===== src/rtl/fixed_bias_add_join_pkg.sv =====
// Shared helpers for the fixed-point bias-add join stage.
// Derivations of lane count, row depth, alignment shift and counter width.
package fixed_bias_add_join_pkg;

    // Values for the default configuration
    localparam int DEF_P          = 1;
    localparam int DEF_BIAS_DEPTH = 32;
    localparam int DEF_SHIFT      = 5;

    function automatic int lanes(input int par0, input int par1);
        return par0 * par1;
    endfunction

    function automatic int beats_per_row(input int size0, input int par0);
        return size0 / par0;
    endfunction

    function automatic int align_shift(input int data_frac, input int bias_frac);
        return data_frac - bias_frac;
    endfunction

    // One spare bit keeps BIAS_DEPTH=1 at a legal nonzero width
    function automatic int cnt_width(input int depth);
        return $clog2(depth) + 1;
    endfunction

endpackage


===== src/rtl/fixed_bias_skid_buffer.sv =====
// Generic 2-entry valid/ready register slice (main + skid).
// Ready depends only on local state, so there is no comb path from out_ready.
module fixed_bias_skid_buffer #(
    parameter int WIDTH = 8
) (
    input  logic             clk,
    input  logic             rst,
    input  logic [WIDTH-1:0] in_data,
    input  logic             in_valid,
    output logic             in_ready,
    output logic [WIDTH-1:0] out_data,
    output logic             out_valid,
    input  logic             out_ready
);

    logic [WIDTH-1:0] main_q, main_d;
    logic [WIDTH-1:0] skid_q, skid_d;
    logic             main_valid_q, main_valid_d;
    logic             skid_valid_q, skid_valid_d;
    logic             push;
    logic             hold;

    assign in_ready  = ~skid_valid_q;
    assign push      = in_valid & in_ready;
    assign hold      = main_valid_q & ~out_ready;
    assign out_data  = main_q;
    assign out_valid = main_valid_q;

    // Next state: hold main while stalled, refill from skid first to keep order
    always_comb begin
        main_d       = main_q;
        skid_d       = skid_q;
        main_valid_d = main_valid_q;
        skid_valid_d = skid_valid_q;
        if (hold) begin
            if (push) begin
                skid_d       = in_data;
                skid_valid_d = 1'b1;
            end
        end else if (skid_valid_q) begin
            main_d       = skid_q;
            main_valid_d = 1'b1;
            skid_valid_d = 1'b0;
        end else begin
            main_valid_d = push;
            if (push) begin
                main_d = in_data;
            end
        end
    end

    // State registers, cleared asynchronously
    always_ff @(posedge clk or posedge rst) begin
        if (rst) begin
            main_q       <= '0;
            skid_q       <= '0;
            main_valid_q <= 1'b0;
            skid_valid_q <= 1'b0;
        end else begin
            main_q       <= main_d;
            skid_q       <= skid_d;
            main_valid_q <= main_valid_d;
            skid_valid_q <= skid_valid_d;
        end
    end

endmodule


===== src/rtl/fixed_bias_add_join.sv =====
// Joins matmul output with its bias stream and adds them lane by lane.
// Bias is sign-extended and shifted to the data binary point; output is registered.
module fixed_bias_add_join
    import fixed_bias_add_join_pkg::*;
#(
    parameter int DATA_IN_PRECISION_0  = 32,
    parameter int DATA_IN_PRECISION_1  = 8,
    parameter int BIAS_PRECISION_0     = 16,
    parameter int BIAS_PRECISION_1     = 3,
    parameter int DATA_OUT_PRECISION_0 = DATA_IN_PRECISION_0 + 1,
    parameter int TENSOR_SIZE_DIM_0    = 32,
    parameter int PARALLELISM_DIM_0    = 1,
    parameter int PARALLELISM_DIM_1    = 1,
    localparam int P          = lanes(PARALLELISM_DIM_0, PARALLELISM_DIM_1),
    localparam int BIAS_DEPTH = beats_per_row(TENSOR_SIZE_DIM_0, PARALLELISM_DIM_0),
    localparam int SHIFT      = align_shift(DATA_IN_PRECISION_1, BIAS_PRECISION_1)
) (
    input  logic                            clk,
    input  logic                            rst,
    input  logic [DATA_IN_PRECISION_0-1:0]  data_in [P],
    input  logic                            data_in_valid,
    output logic                            data_in_ready,
    input  logic [BIAS_PRECISION_0-1:0]     bias_in [P],
    input  logic                            bias_in_valid,
    output logic                            bias_in_ready,
    output logic [DATA_OUT_PRECISION_0-1:0] data_out [P],
    output logic                            data_out_valid,
    input  logic                            data_out_ready,
    output logic                            data_out_last
);

    localparam int DW = DATA_OUT_PRECISION_0;
    localparam int PW = P * DW + 1;
    localparam int CW = cnt_width(BIAS_DEPTH);

    if (BIAS_PRECISION_1 > DATA_IN_PRECISION_1) begin : g_bad_frac
        $error("bias fractional bits exceed data fractional bits");
    end
    if (BIAS_PRECISION_0 + SHIFT > DATA_IN_PRECISION_0) begin : g_bad_width
        $error("aligned bias wider than data input");
    end

    logic          can_accept;
    logic          buf_ready;
    logic          fire;
    logic          last_in;
    logic [CW-1:0] cnt_q, cnt_d;
    logic [PW-1:0] in_payload;
    logic [PW-1:0] out_payload;

    assign can_accept    = buf_ready & ~rst;
    assign data_in_ready = bias_in_valid & can_accept;
    assign bias_in_ready = data_in_valid & can_accept;
    assign fire          = data_in_valid & bias_in_valid & can_accept;
    assign last_in       = (cnt_q == CW'(BIAS_DEPTH - 1));

    for (genvar i = 0; i < P; i++) begin : g_lane
        logic signed [DW-1:0] d_ext;
        logic signed [DW-1:0] b_ext;
        assign d_ext = DW'($signed(data_in[i]));
        assign b_ext = DW'($signed(bias_in[i])) <<< SHIFT;
        assign in_payload[1 + i*DW +: DW] = d_ext + b_ext;
        assign data_out[i] = out_payload[1 + i*DW +: DW];
    end

    assign in_payload[0] = last_in;
    assign data_out_last = out_payload[0];

    // Beat position within the row, advanced only on a real transfer
    always_comb begin
        cnt_d = cnt_q;
        if (fire) begin
            cnt_d = last_in ? '0 : cnt_q + CW'(1);
        end
    end

    // Beat counter register
    always_ff @(posedge clk or posedge rst) begin
        if (rst) begin
            cnt_q <= '0;
        end else begin
            cnt_q <= cnt_d;
        end
    end

    fixed_bias_skid_buffer #(
        .WIDTH(PW)
    ) u_out_buf (
        .clk      (clk),
        .rst      (rst),
        .in_data  (in_payload),
        .in_valid (fire),
        .in_ready (buf_ready),
        .out_data (out_payload),
        .out_valid(data_out_valid),
        .out_ready(data_out_ready)
    );

endmodule

===== config.mk =====
export PLATFORM = ihp-sg13g2
export DESIGN_NAME = fixed_bias_add_join
export DESIGN_NICKNAME = d
export VERILOG_FILES = /design/src/rtl/fixed_bias_add_join_pkg.sv /design/src/rtl/fixed_bias_skid_buffer.sv /design/src/rtl/fixed_bias_add_join.sv
export SDC_FILE = /design/constraint.sdc
export NUM_CORES = 1
export LEC_CHECK = 0
export BUFFER_PORTS_ARGS = -buffer_cell sg13g2_buf_4
export CAP_MARGIN = 0
export CELL_PAD_IN_SITES_DETAIL_PLACEMENT = 0
export CELL_PAD_IN_SITES_GLOBAL_PLACEMENT = 1
export CORE_UTILIZATION = 41
export DETAILED_ROUTE_END_ITERATION = 8
export HOLD_SLACK_MARGIN = 0.12
export MAX_ROUTING_LAYER = Metal4
export PLACE_DENSITY_LB_ADDON = 0.12
export SKIP_LAST_GASP = 1
export SYNTH_ARGS = -nofsm -noshare
export SYNTH_HDL_FRONTEND = slang
export SYNTH_SLANG_ARGS = --single-unit

===== constraint.sdc =====
create_clock -name clk -period 1.9 [get_ports clk]
set_clock_uncertainty 0.1 [all_clocks]
set_input_delay 0.19 -clock clk [delete_from_list [all_inputs] [get_ports clk]]
set_output_delay 0.19 -clock clk [all_outputs]
set_load 0.005 [all_outputs]

Yosys cells after proc, flatten, opt, wreduce, memory -nomap -nowiden
Index checks and enable logic that the tools add are counted.
Widths: inputs -> output; s select.

cells by class
  add/sub/neg operators = 2
  equality and inequality tests = 2
  mux-type cells = 6
  bitwise gates (word level) = 11
  reduce and logical (&&, ||, !) cells = 3

operator list
  operator             count
  $mux 34              2
  $add 32x21->33       1
  $and 1x1->1          7
  $add 6x1->6 const B  1
  $eq 6x5->1 const B   1
  $mux 6               1
  $not 1->1            4
  $reduce_and 2->1     2
  $mux 1               3
  $ne 2x1->1 const B   1
  $reduce_bool 2->1    1

word-level totals
  bits in registers = 76
  input port bits = 53
  output and inout bits = 37
  word-level logic and storage cells = 29

Longest topological paths before layout
Gate-level depths: netlist of the first run.

  word-level depth = 6
  mapped depth = 11
  mapped depth without buffers = 9

Modules after synthesis
A second synthesis of the first run with hierarchy kept.

second synthesis, totals
  cells, all modules = 415
  area total of the unflattened synthesis = 8,102.7 um^2

modules (own cells, without submodules)
  module                  times used  cells an instance  area an instance (um^2)  sequential area each (um^2)
  fixed_bias_skid_buffer  1           193                5,577.5                  3,429.2
  fixed_bias_add_join     1           222                2,525.2                  293.9

Least setup slack after synthesis of the first run
Ideal clock, no wire load.

  path type = input -> register
  start point = input data_in[5] in the netlist's numbering
  end point = register u_out_buf.skid_q[32]
  library setup time = 0.119 ns
  arrival = 1.462 ns
  required time = 1.681 ns
  path slack = 0.219 ns
  cell stages on the path = 10
  buffers on the path = 1
  cells stage by stage = a22oi_1 o21ai_1 a21oi_2 a221oi_1 buf_4 a21o_2 o21ai_1 o21ai_1 mux2_1 a21o_1

on the way
  longest elaborated chain between the ends = 1

ends and longest elaborated chain
  what                  line                          source
  start, declared       fixed_bias_add_join.sv:20     input logic [DATA_IN_PRECISION_0-1:0] data_in [P],
  $add 32x21->33        fixed_bias_add_join.sv:62     assign in_payload[1 + i*DW +: DW] = d_ext + b_ext;
  end signal, assigned  fixed_bias_skid_buffer.sv:61  skid_q <= skid_d;
  end, declared         fixed_bias_skid_buffer.sv:17  logic [WIDTH-1:0] skid_q, skid_d;

No other way between the ends.
A chain may end at the register's enable or synchronous reset.

Worst setup path in the final report of the first run
  start point = input data_in[23] in the netlist's numbering
  end point = register u_out_buf.main_q[32], in the netlist u_out_buf.out_data[32]

on the way
  longest elaborated chain between the ends = 3

ends and longest elaborated chain
  what                  line                          source
  $add 32x21->33        fixed_bias_add_join.sv:62
  $mux 34               fixed_bias_skid_buffer.sv:46  if (push) begin
  $mux 34               fixed_bias_skid_buffer.sv:40  end else if (skid_valid_q) begin
  end signal, assigned  fixed_bias_skid_buffer.sv:60  main_q <= main_d;
  end, declared         fixed_bias_skid_buffer.sv:16  logic [WIDTH-1:0] main_q, main_d;

No other way between the ends. The select of a mux whose other input is x is not followed.

==> results of run 1 <==
## per-layer routing
layer   up-vias  wire length [microns]
Metal5        -                      0
Metal4        0                    189
Metal3       53                   8134
Metal2     1938                   9129
Metal1     2274                      -
## power breakdown
part           switching, W  internal, W
clock network      0.000529      0.00126
logic              0.000403     0.000530
registers          0.000157      0.00273
## metrics by stage
stage | hold WS [ns] | cells | power, W
floorplan | 0.1559 | 555 | 0.003352
global placement | 0.1663 | 674 | 0.003793
detailed placement | 0.1763 | 674 | 0.003816
CTS | 0.1308 | 714 | 0.005650
global route | 0.1521 | 718 | 0.005841
finish | 0.1388 | 718 | 0.005611
## worst paths after layout
check,from,end,cells after the start
max,data_in[23],u_out_buf.out_data[32],12
min reg2reg,cnt_q[5],cnt_q[5],1
max in group asynchronous,rst,u_out_buf.out_data[27],5
min in group asynchronous,rst,u_out_buf.out_data[23],3
max reg2reg,u_out_buf.skid_valid_q,u_out_buf.out_data[28],7
min,bias_in[3],u_out_buf.skid_q[9],4
## state kept, by name, summed over array words and instances, names as in the netlist
| register | count |
|---|---|
| u_out_buf.skid_valid_q | 1 |
| cnt_q | 6 |
| u_out_buf.skid_q | 34 |
| u_out_buf.out_data | 34 |
| u_out_buf.out_valid | 1 |
## cells in the final DEF, fill, tap and decap left out, types with 25 or more instances in the layout
| cell | n |
|---|---|
| inv_1 | 32 |
| nor2_1 | 25 |
| buf_4 | 89 |
| nand2_1 | 67 |
| buf_1 | 74 |
| xnor2_1 | 34 |
| dfrbpq_1 | 76 |
| a21oi_1 | 34 |
| o21ai_1 | 71 |
| mux2_1 | 28 |
## what timing repair did
action / in CTS / in global routing
hold buffers: 19 / 0
endpoints found under the hold margin: 32 / 0
setup endpoints to repair: 0 / 3
setup buffers: 0 / 4
resized for setup: 0 / 7
## layout make-up
type / instances / share of cell area, %
Sequential cell: 76 / 33.55
Timing Repair Buffer: 186 / 19.60
Inverter: 28 / 1.373
Multi-Input combinational cell: 407 / 38.53
Clock inverter: 4 / 0.1962
Clock buffer: 17 / 6.752
## cell families (layout without fill, tap and decap cells)
kind of cell,Yosys count,in the layout
buf+inv,72,235
xor+xnor,47,47
simple gates,198,198
flops,76,76
compound gates,134,134
mux,28,28
## worst register-to-register path: cells and delay by family (launching register included)
family / cells / stage delay, ns
compound gates: 3 / 0.36
simple gates: 3 / 0.63
flops: 1 / 0.24
buf+inv: 1 / 0.24
==> flow_summary_export.csv, run 1 <==
group,metric,value,unit
critical_path,path_common_cell,"nand4_1",
floorplanning,floorplan.die.height,179.8,microns
placed_design,placement.setup.worst_slack,-0.06125,ns
yosys,synth_xor_xnor_area_share,7.938,%
critical_path,worstPathBufferInverterCount,3,
placed_design,port_buffers,89,
critical_path,end_kind,"flop",
floorplanning,placement_rows,37,
critical_path,critical_path.startpoint_type,"input port",
yosys,yosys.cell_types.count,36,
global_route,use_metal3,12.58,%
yosys,netlist_instances,555,
final_layout,multi_input_comb_area,0.004277,sq mm
sta,tightest_slew,0.4600,ns
clock_tree,master_cell_of_the_clock_root_buffer,"buf_8",
global_route,first_pass_grt_wire_length,27.99,mm
yosys,yosysWarningCount,1,
drt,avgRoutedWirePerCell,24.31,microns
final_layout,final_core_utilization,54.93,%
clock_tree,clock-sinks,76,
placed_design,place.detailed.hpwl,13.81,mm
yosys,synth_compound_area_share,15.26,%
floorplanning,core-area,0.02021,sq mm
global_route,grt-busiest-layer,"Metal2",
yosys,yosysMostFrequentCell,"dfrbpq_1",
clock_tree,clkLatencyLatePin,0.29,ns
hold_path,hold_path_class,"input port to flop",
global_route,grt_overflow_total,0,
global_route,grtUsagemetal2,17.71,%
yosys,synth_top_area_share,43.32,%
critical_path,slowest_delay,0.36,ns
floorplanning,tapCellCount,0,
yosys,synth_area_per_cell,15.49,sq um
sta,slew_headroom,81.66,%
sta,worst_slack,0.04389,ns
sta,fin_setup_tns,0,ns
sta,fmaxAchievable,0.5388,GHz
placed_design,placed_area,0.009950,sq mm
yosys,synthTopCellsByArea,"dfrbpq_1, o21ai_1, mux2_1",
critical_path,timing.critical_path.required,1.96,ns
drt,wirelength,17.45,mm
clock_tree,cts-root-to-sink-buffers,2,
final_layout,synthToLayoutAreaGrowth,29.13,%
critical_path,path_delay_family,"simple AND/OR/NAND/NOR gates",
final_layout,sequential_cell_area,0.003723,sq mm
clock_tree,tritoncts,"built",
sta,post-route-min-period,1.856,ns
yosys,postSynthRegisterBits,76,
clock_tree,cts_made_buffers,17,
yosys,synth_top_area_cell,"dfrbpq_1",
yosys,synth_comb_area_leader,"simple AND/OR/NAND/NOR gates",
final_layout,fraction_of_layout_instances_using_a_drive_strength_above_1,17.41,%
drt,drt.antenna.violating_nets,0,
drt,post_dr_vias_cell,5.940,
sta,report.final.slew_viol_count,0,
floorplanning,start_util,42.53,%
power,leakage,652.5,nW
drt,detail_route.iter0.violations,192,
global_route,maximum_number_of_pins_on_one_net_before_global_route_repair,17,
sta,max_fanout_violation_count,1,
global_route,grt_pass1_vias,4560,
drt,detail_route.first_pass.iterations,4,
floorplanning,dieWidth,179.8,microns
drt,drc,0,
clock_tree,htree_levels,4,
critical_path,worstPathArrival,1.91,ns
floorplanning,count_of_pins_on_the_block_boundary,90,
run_status,outcome,"finished, violations left",
yosys,mappedNetlistNets,608,
final_layout,nets,769,
sta,finalCritPeriodShare,97.69,%
job,maxCapViolations,0,
yosys,synthSimpleGateAreaFrac,20.22,%
critical_path,critPathSlowestCell,"dlygate4sd3_1",
yosys,proportion_of_synthesized_chip_area_in_sequential_cells,43.32,%
yosys,synth_common_cells,"dfrbpq_1, o21ai_1, nand2_1",
placed_design,finalWeightedCongestion,0.6306,
drt,dr_total_vias,4265,
critical_path,critical_path.cell_chain,"dlygate4sd3_1, buf_4, nor2_2, nand4_1, nor2_2, nand2b_1, nor4_2, nand4_1, o21ai_1, buf_2, or4_1, nand4_1",
yosys,synth_mux_area_share,5.911,%
global_route,globalRoutemetal4Util,0,%
power,pwr_density_cell,505.5,mW/mm^2
clock_tree,clk_pin_slew,0.03,ns
yosys,mappedNetlistArea,0.008595,sq mm
yosys,leading_register_cell_type_out_of_synthesis,"dfrbpq_1",
final_layout,finalInstanceArea,0.01110,sq mm
power,vdd_drop_max,9164,uV
critical_path,timing.critical_path.fanout_max,3,
global_route,gr-usage-all-layers,10.31,%
final_layout,diodes,0,
sta,finalSetupViolCount,0,
floorplanning,die_area,0.03232,sq mm
sta,timing.final.hold_violations,0,
run_status,failed_checks,"fanout limit",
final_layout,n_fill_cell,1111,
global_route,antenna_found_initial,0,
critical_path,worstSetupPathType,"input port to flop",
critical_path,timing.reg2reg.setup_slack,0.23,ns
Note: power is estimated with default switching activity, not from simulation.
==> run 2: changes to the inputs <==
- CELL_PAD_IN_SITES_DETAIL_PLACEMENT: 0 -> default
- CELL_PAD_IN_SITES_GLOBAL_PLACEMENT: 1 -> default
- CORE_UTILIZATION: 41 -> 52
- MAX_ROUTING_LAYER: Metal4 -> default
==> run 2 against run 1 <==
The run still ends with fanout limit unresolved. Global-route usage down 1.6 points. Critical path depth unchanged. Utilization up 13 points. Via count up 0.19%. Routed wire length down 4.0%. Flip-flop and latch count unchanged. Register-to-register slack better by 0.20 ns. Largest cell class unchanged. Largest power group unchanged.
==> flow_summary_export.csv, run 2 (synthesis gave the netlist of run 1 again) <==
group,metric,value,unit
placed_design,finalWeightedCongestion,0.4975,
floorplanning,core-area,0.01599,sq mm
placed_design,port_buffers,89,
critical_path,crit-reg2reg-launch,"u_out_buf.skid_valid_q",
power,power.share.sequential,58.9,%
critical_path,worstPathArrival,1.93,ns
placed_design,placed_area,0.009921,sq mm
critical_path,rr_worst_depth,7,
drt,detail_route.iter0.violations,218,
drt,wirelength,16.75,mm
clock_tree,htree_levels,4,
sta,finalCritPeriodShare,95.83,%
final_layout,nets,776,
power,netSwitchingPower,0.0009847,W
global_route,antenna_found_initial,0,
global_route,gr-usage-all-layers,8.728,%
floorplanning,count_of_pins_on_the_block_boundary,90,
global_route,grt_overflow_total,0,
sta,report.final.slew_viol_count,0,
run_status,failed_checks,"fanout limit",
drt,post_dr_vias_cell,5.894,
floorplanning,start_util,53.76,%
global_route,first_pass_grt_wire_length,27.02,mm
hold_path,hold_path_class,"input port to flop",
sta,fin_setup_tns,0,ns
power,pwr_density_cell,449.2,mW/mm^2
power,vdd_drop_max,2951,uV
final_layout,n_fill_cell,786,
sta,fmaxAchievable,0.5492,GHz
final_layout,layout_commonest_cell,"buf_4",
sta,finalSetupViolCount,0,
critical_path,critical_path_depth_in_cells,12,
sta,worst_slack,0.07922,ns
run_status,outcome,"finished, violations left",
critical_path,regToRegEndpoint,"u_out_buf.out_data[28]",
floorplanning,placement_rows,33,
clock_tree,cts-root-to-sink-buffers,2,
final_layout,diodes,0,
floorplanning,floorplan.die.height,163.6,microns
critical_path,timing.critical_path.fanout_max,5,
final_layout,fraction_of_layout_instances_using_a_drive_strength_above_1,16.83,%
critical_path,path_delay_family,"simple AND/OR/NAND/NOR gates",
power,comb_power_share,19.4,%
drt,detail_route.first_pass.iterations,4,
drt,drc,0,
final_layout,finalInstanceArea,0.01090,sq mm
power,post-layout-total-power,0.004897,W
sta,slew_headroom,87.50,%
clock_tree,clock-sinks,76,
critical_path,worstSetupPathType,"input port to flop",
clock_tree,master_cell_of_the_clock_root_buffer,"buf_4",
sta,post-route-min-period,1.821,ns
power,power.share.clock,21.7,%
critical_path,worstPathBufferInverterCount,3,
job,maxCapViolations,0,
critical_path,end_kind,"flop",
critical_path,critPathSlowestCell,"dlygate4sd3_1",
placed_design,placement.setup.worst_slack,-0.08258,ns
power,p_int,0.003912,W
clock_tree,clkLatencyLatePin,0.33,ns
final_layout,layout_common_cells,"buf_4, dfrbpq_1, o21ai_1",
placed_design,place.detailed.hpwl,13.24,mm
drt,dr_total_vias,4273,
critical_path,slowest_delay,0.36,ns
sta,timing.final.hold_violations,0,
critical_path,critical_path.cell_chain,"dlygate4sd3_1, buf_4, nor2_1, nand4_1, nor2_1, nand2b_1, nor4_2, nand4_1, o21ai_1, buf_1, or4_1, nand4_1",
critical_path,timing.critical_path.from,"data_in[21]",
sta,tightest_slew,0.3135,ns
global_route,maximum_number_of_pins_on_one_net_before_global_route_repair,17,
critical_path,timing.critical_path.required,2.01,ns
drt,avgRoutedWirePerCell,23.11,microns
critical_path,timing.reg2reg.setup_slack,0.43,ns
floorplanning,dieWidth,163.6,microns
floorplanning,tapCellCount,0,
floorplanning,die_area,0.02675,sq mm
drt,drt.antenna.violating_nets,0,
clock_tree,clk_pin_slew,0.03,ns
critical_path,critical_path.endpoint,"u_out_buf.out_data[32]",
critical_path,path_common_cell,"nand4_1",
clock_tree,cts_made_buffers,17,
global_route,grt_pass1_vias,4456,
power,leakage,396.3,nW
power,power.switching_fraction,20.11,%
final_layout,synthToLayoutAreaGrowth,26.85,%
sta,max_fanout_violation_count,1,
critical_path,critical_path.startpoint_type,"input port",
clock_tree,tritoncts,"built",
run 2: changes by cell type in the layout (fill, tap and decap cells not counted), sizes merged:
cell / delta
dlygate4sd3: +13
buf: -6
run 2: power by group through the flow:
stage	clock network, W	registers [W]	logic [W]
after floorplan	0	0.00286	0.000489
after global placement	0	0.00290	0.000885
after detailed placement	0	0.00291	0.000904
after CTS	0.00108	0.00289	0.000958
after global routing	0.00115	0.00292	0.00105
final	0.00106	0.00288	0.000950
run 2: stage by stage:
step	instances	util, %	hold slack (ns)
floorplan	555	-	0.1559
CTS	722	67.92	0.1258
finish	725	68.20	0.1311
detailed placement	669	62.06	0.1720
global route	725	68.20	0.1445
global placement	669	62.06	0.1660
run 2: worst min path at each step:
stage	end	from	cells past startpoint	slack (ns)
3_3_place_gp	cnt_q[5]	cnt_q[5]	1	0.17
3_5_place_dp	cnt_q[4]	cnt_q[4]	1	0.17
4_1_cts	u_out_buf.skid_q[11]	bias_in[5]	4	0.13
5_1_grt	u_out_buf.skid_q[7]	data_in[5]	5	0.14
6_report	u_out_buf.skid_q[11]	bias_in[5]	4	0.13
2_1_floorplan	cnt_q[5]	cnt_q[5]	1	0.16
run 2: layer usage:
layer	up-vias	track usage [%]	wire length, microns
Metal2	1916	21.95	9078
Metal3	67	13.74	7378
Metal5	-	0	18
Metal4	2	0.1027	277
Metal1	2288	-	-
run 2: final cells by class:
| type | instances | area, sq um | area share, % |
|---|---|---|---|
| multi-input cells | 407 | 4264 | 39.11 |
| flip-flops and latches | 76 | 3723 | 34.15 |
| repair buffers | 193 | 2350 | 21.55 |
| clock buffers | 17 | 391.9 | 3.595 |
| inverters | 28 | 152.4 | 1.398 |
| clock inverters | 4 | 21.77 | 0.1997 |
run 2: repair_timing:
action,CTS,global route
setup buffers,0,3
hold buffers,32,0
hold endpoints to repair,51,0
setup endpoints to repair,0,2
resized for setup,0,3
run 2: worst reg2reg max path, stage delays in order (launching register included):
cell and delay, ns:
dfrbpq_1 0.18, nor2_1 0.09, and2_1 0.15, a21oi_1 0.13, nor2b_1 0.29, buf_2 0.22, o21ai_1 0.09, a21o_1 0.11
==> run 3: changes to the inputs <==
- SETUP_SLACK_MARGIN: default -> 0.3
==> run 3 against run 2 <==
The run still ends with fanout limit unresolved. Clock-buffer cell count stayed put. Sequential power is essentially flat. Sequential share of layout area is 0.59 points lower. Maximum frequency up 15%. Cell count up 0.97%. Routed wire length grew 0.48%. Critical endpoint unchanged. Largest power group unchanged.
==> flow_summary_export.csv, run 3 (synthesis gave the netlist of run 1 again) <==
group,metric,value,unit
run_status,outcome,"finished, violations left",
run_status,failed_checks,"fanout limit",
critical_path,end_kind,"flop",
final_layout,layout_commonest_cell,"buf_4",
floorplanning,count_of_pins_on_the_block_boundary,90,
floorplanning,placement_rows,33,
clock_tree,clk_pin_slew,0.03,ns
final_layout,layout_common_cells,"buf_4, dfrbpq_1, o21ai_1",
placed_design,place.detailed.instances,658,
sta,final.hold.worst_slack,0.1255,ns
clock_tree,cts-root-to-sink-buffers,2,
clock_tree,master_cell_of_the_clock_root_buffer,"buf_4",
sta,tightest_slew,0.2642,ns
sta,post-route-min-period,1.586,ns
sta,finalSetupViolCount,0,
sta,timing.final.hold_violations,0,
placed_design,place.detailed.hpwl,13.11,mm
global_route,grt_overflow_total,0,
floorplanning,dieWidth,163.6,microns
clock_tree,cts_made_buffers,17,
critical_path,worstPathArrival,1.69,ns
drt,detail_route.iter0.violations,157,
sta,slew_headroom,89.46,%
clock_tree,clkLatencyLatePin,0.33,ns
floorplanning,tapCellCount,0,
sta,rsz0062_at_grt,"true",
sta,max_fanout_violation_count,1,
floorplanning,core-area,0.01599,sq mm
sta,fmaxAchievable,0.6303,GHz
final_layout,nets,783,
drt,wirelength,16.83,mm
final_layout,n_fill_cell,761,
global_route,antenna_found_initial,0,
clock_tree,htree_levels,4,
global_route,globalRoutemetal4Util,0,%
global_route,maximum_number_of_pins_on_one_net_before_global_route_repair,17,
global_route,grt-busiest-layer,"Metal2",
clock_tree,clock-sinks,76,
drt,detail_route.first_pass.iterations,4,
placed_design,finalWeightedCongestion,0.4868,
global_route,grt_pass1_vias,4547,
floorplanning,floorplan.die.height,163.6,microns
final_layout,synthToLayoutAreaGrowth,29.15,%
global_route,gr-usage-all-layers,8.739,%
placed_design,port_buffers,89,
sta,finalCritPeriodShare,83.50,%
final_layout,diodes,0,
drt,dr_total_vias,4302,
power,vdd_drop_max,8070,uV
final_layout,final_core_utilization,69.44,%
global_route,grtUsagemetal2,21.73,%
job,maxCapViolations,0,
critical_path,timing.critical_path.fanout_max,4,
hold_path,hold_path_class,"input port to flop",
drt,drc,0,
global_route,first_pass_grt_wire_length,27.40,mm
critical_path,worstSetupPathType,"input port to flop",
floorplanning,die_area,0.02675,sq mm
final_layout,layoutNonFillerInstCount,732,
global_route,use_metal3,14.03,%
sta,report.final.slew_viol_count,0,
drt,drt.antenna.violating_nets,0,
final_layout,fraction_of_layout_instances_using_a_drive_strength_above_1,19.26,%
power,leakage,392.7,nW
drt,avgRoutedWirePerCell,23.00,microns
floorplanning,start_util,53.76,%
clock_tree,tritoncts,"built",
critical_path,critical_path.startpoint_type,"input port",
drt,post_dr_vias_cell,5.877,
power,pwr_density_cell,442.3,mW/mm^2
critical_path,timing.critical_path.required,2.00,ns
==> run 3: cell type report <==
type	count	area [sq um]	area share, %
inverters	28	154.2	1.389
flip-flops and latches	76	3725	33.56
clock buffers	17	391.9	3.531
clock inverters	4	21.77	0.1961
multi-input cells	407	4302	38.75
repair buffers	200	2506	22.57
==> run 3: power by group <==
part	switching, W	total (W)	internal [W]
combinational	0.000403	0.000973	0.000571
sequential	0.000162	0.00289	0.00272
clock	0.000410	0.00105	0.000640
total	0.000975	0.00491	0.00393
==> run 3: worst max-delay path, stage by stage <==
cell           delay (ns)
dlygate4sd3_1        0.36
buf_4                0.09
nor2_1               0.12
nand2b_1             0.14
nor4_1               0.19
nand4_1              0.14
buf_2                0.11
o21ai_1              0.07
buf_2                0.12
or4_1                0.09
nand4_1              0.07
==> run 3: timing repair <==
action,4_1_cts,5_1_grt
hold endpoints to repair,54,0
setup buffers,2,17
resized for setup,2,25
pin swaps,1,30
hold buffers,34,0
endpoints found under the setup margin,7,54
==> run 3: stage by stage <==
step | power [W] | instance area [sq um] | setup TNS (ns) | setup WS [ns]
global route | 0.005127 | 11100 | 0 | 0.2071
floorplan | 0.003354 | 8644 | 0 | 0.2261
CTS | 0.004908 | 10830 | 0 | 0.3055
detailed placement | 0.003803 | 9834 | -0.6452 | -0.06273
finish | 0.004910 | 11100 | 0 | 0.3135
global placement | 0.003774 | 9834 | -0.04268 | -0.02301
==> run 3: final timing paths <==
check	startpoint	end	slack, ns	depth (start not counted)
setup / recovery	data_in[25]	u_out_buf.out_data[32]	0.31	11
hold / removal	data_in[21]	u_out_buf.out_data[22]	0.13	4
setup reg to reg	u_out_buf.skid_valid_q	u_out_buf.out_data[33]	0.42	9
hold reg to reg	u_out_buf.skid_q[12]	u_out_buf.skid_q[12]	0.18	2
max in group asynchronous	rst	u_out_buf.skid_q[21]	0.73	5
min in group asynchronous	rst	u_out_buf.skid_q[32]	0.42	3
==> run 3: metal layers <==
| metal | wire (microns) | vias up | part of all wire, % |
|---|---|---|---|
| Metal1 | - | 2292 | - |
| Metal2 | 8820 | 1921 | 52 |
| Metal3 | 7514 | 89 | 45 |
| Metal4 | 499 | 0 | 3.0 |
| Metal5 | 0 | - | 0 |
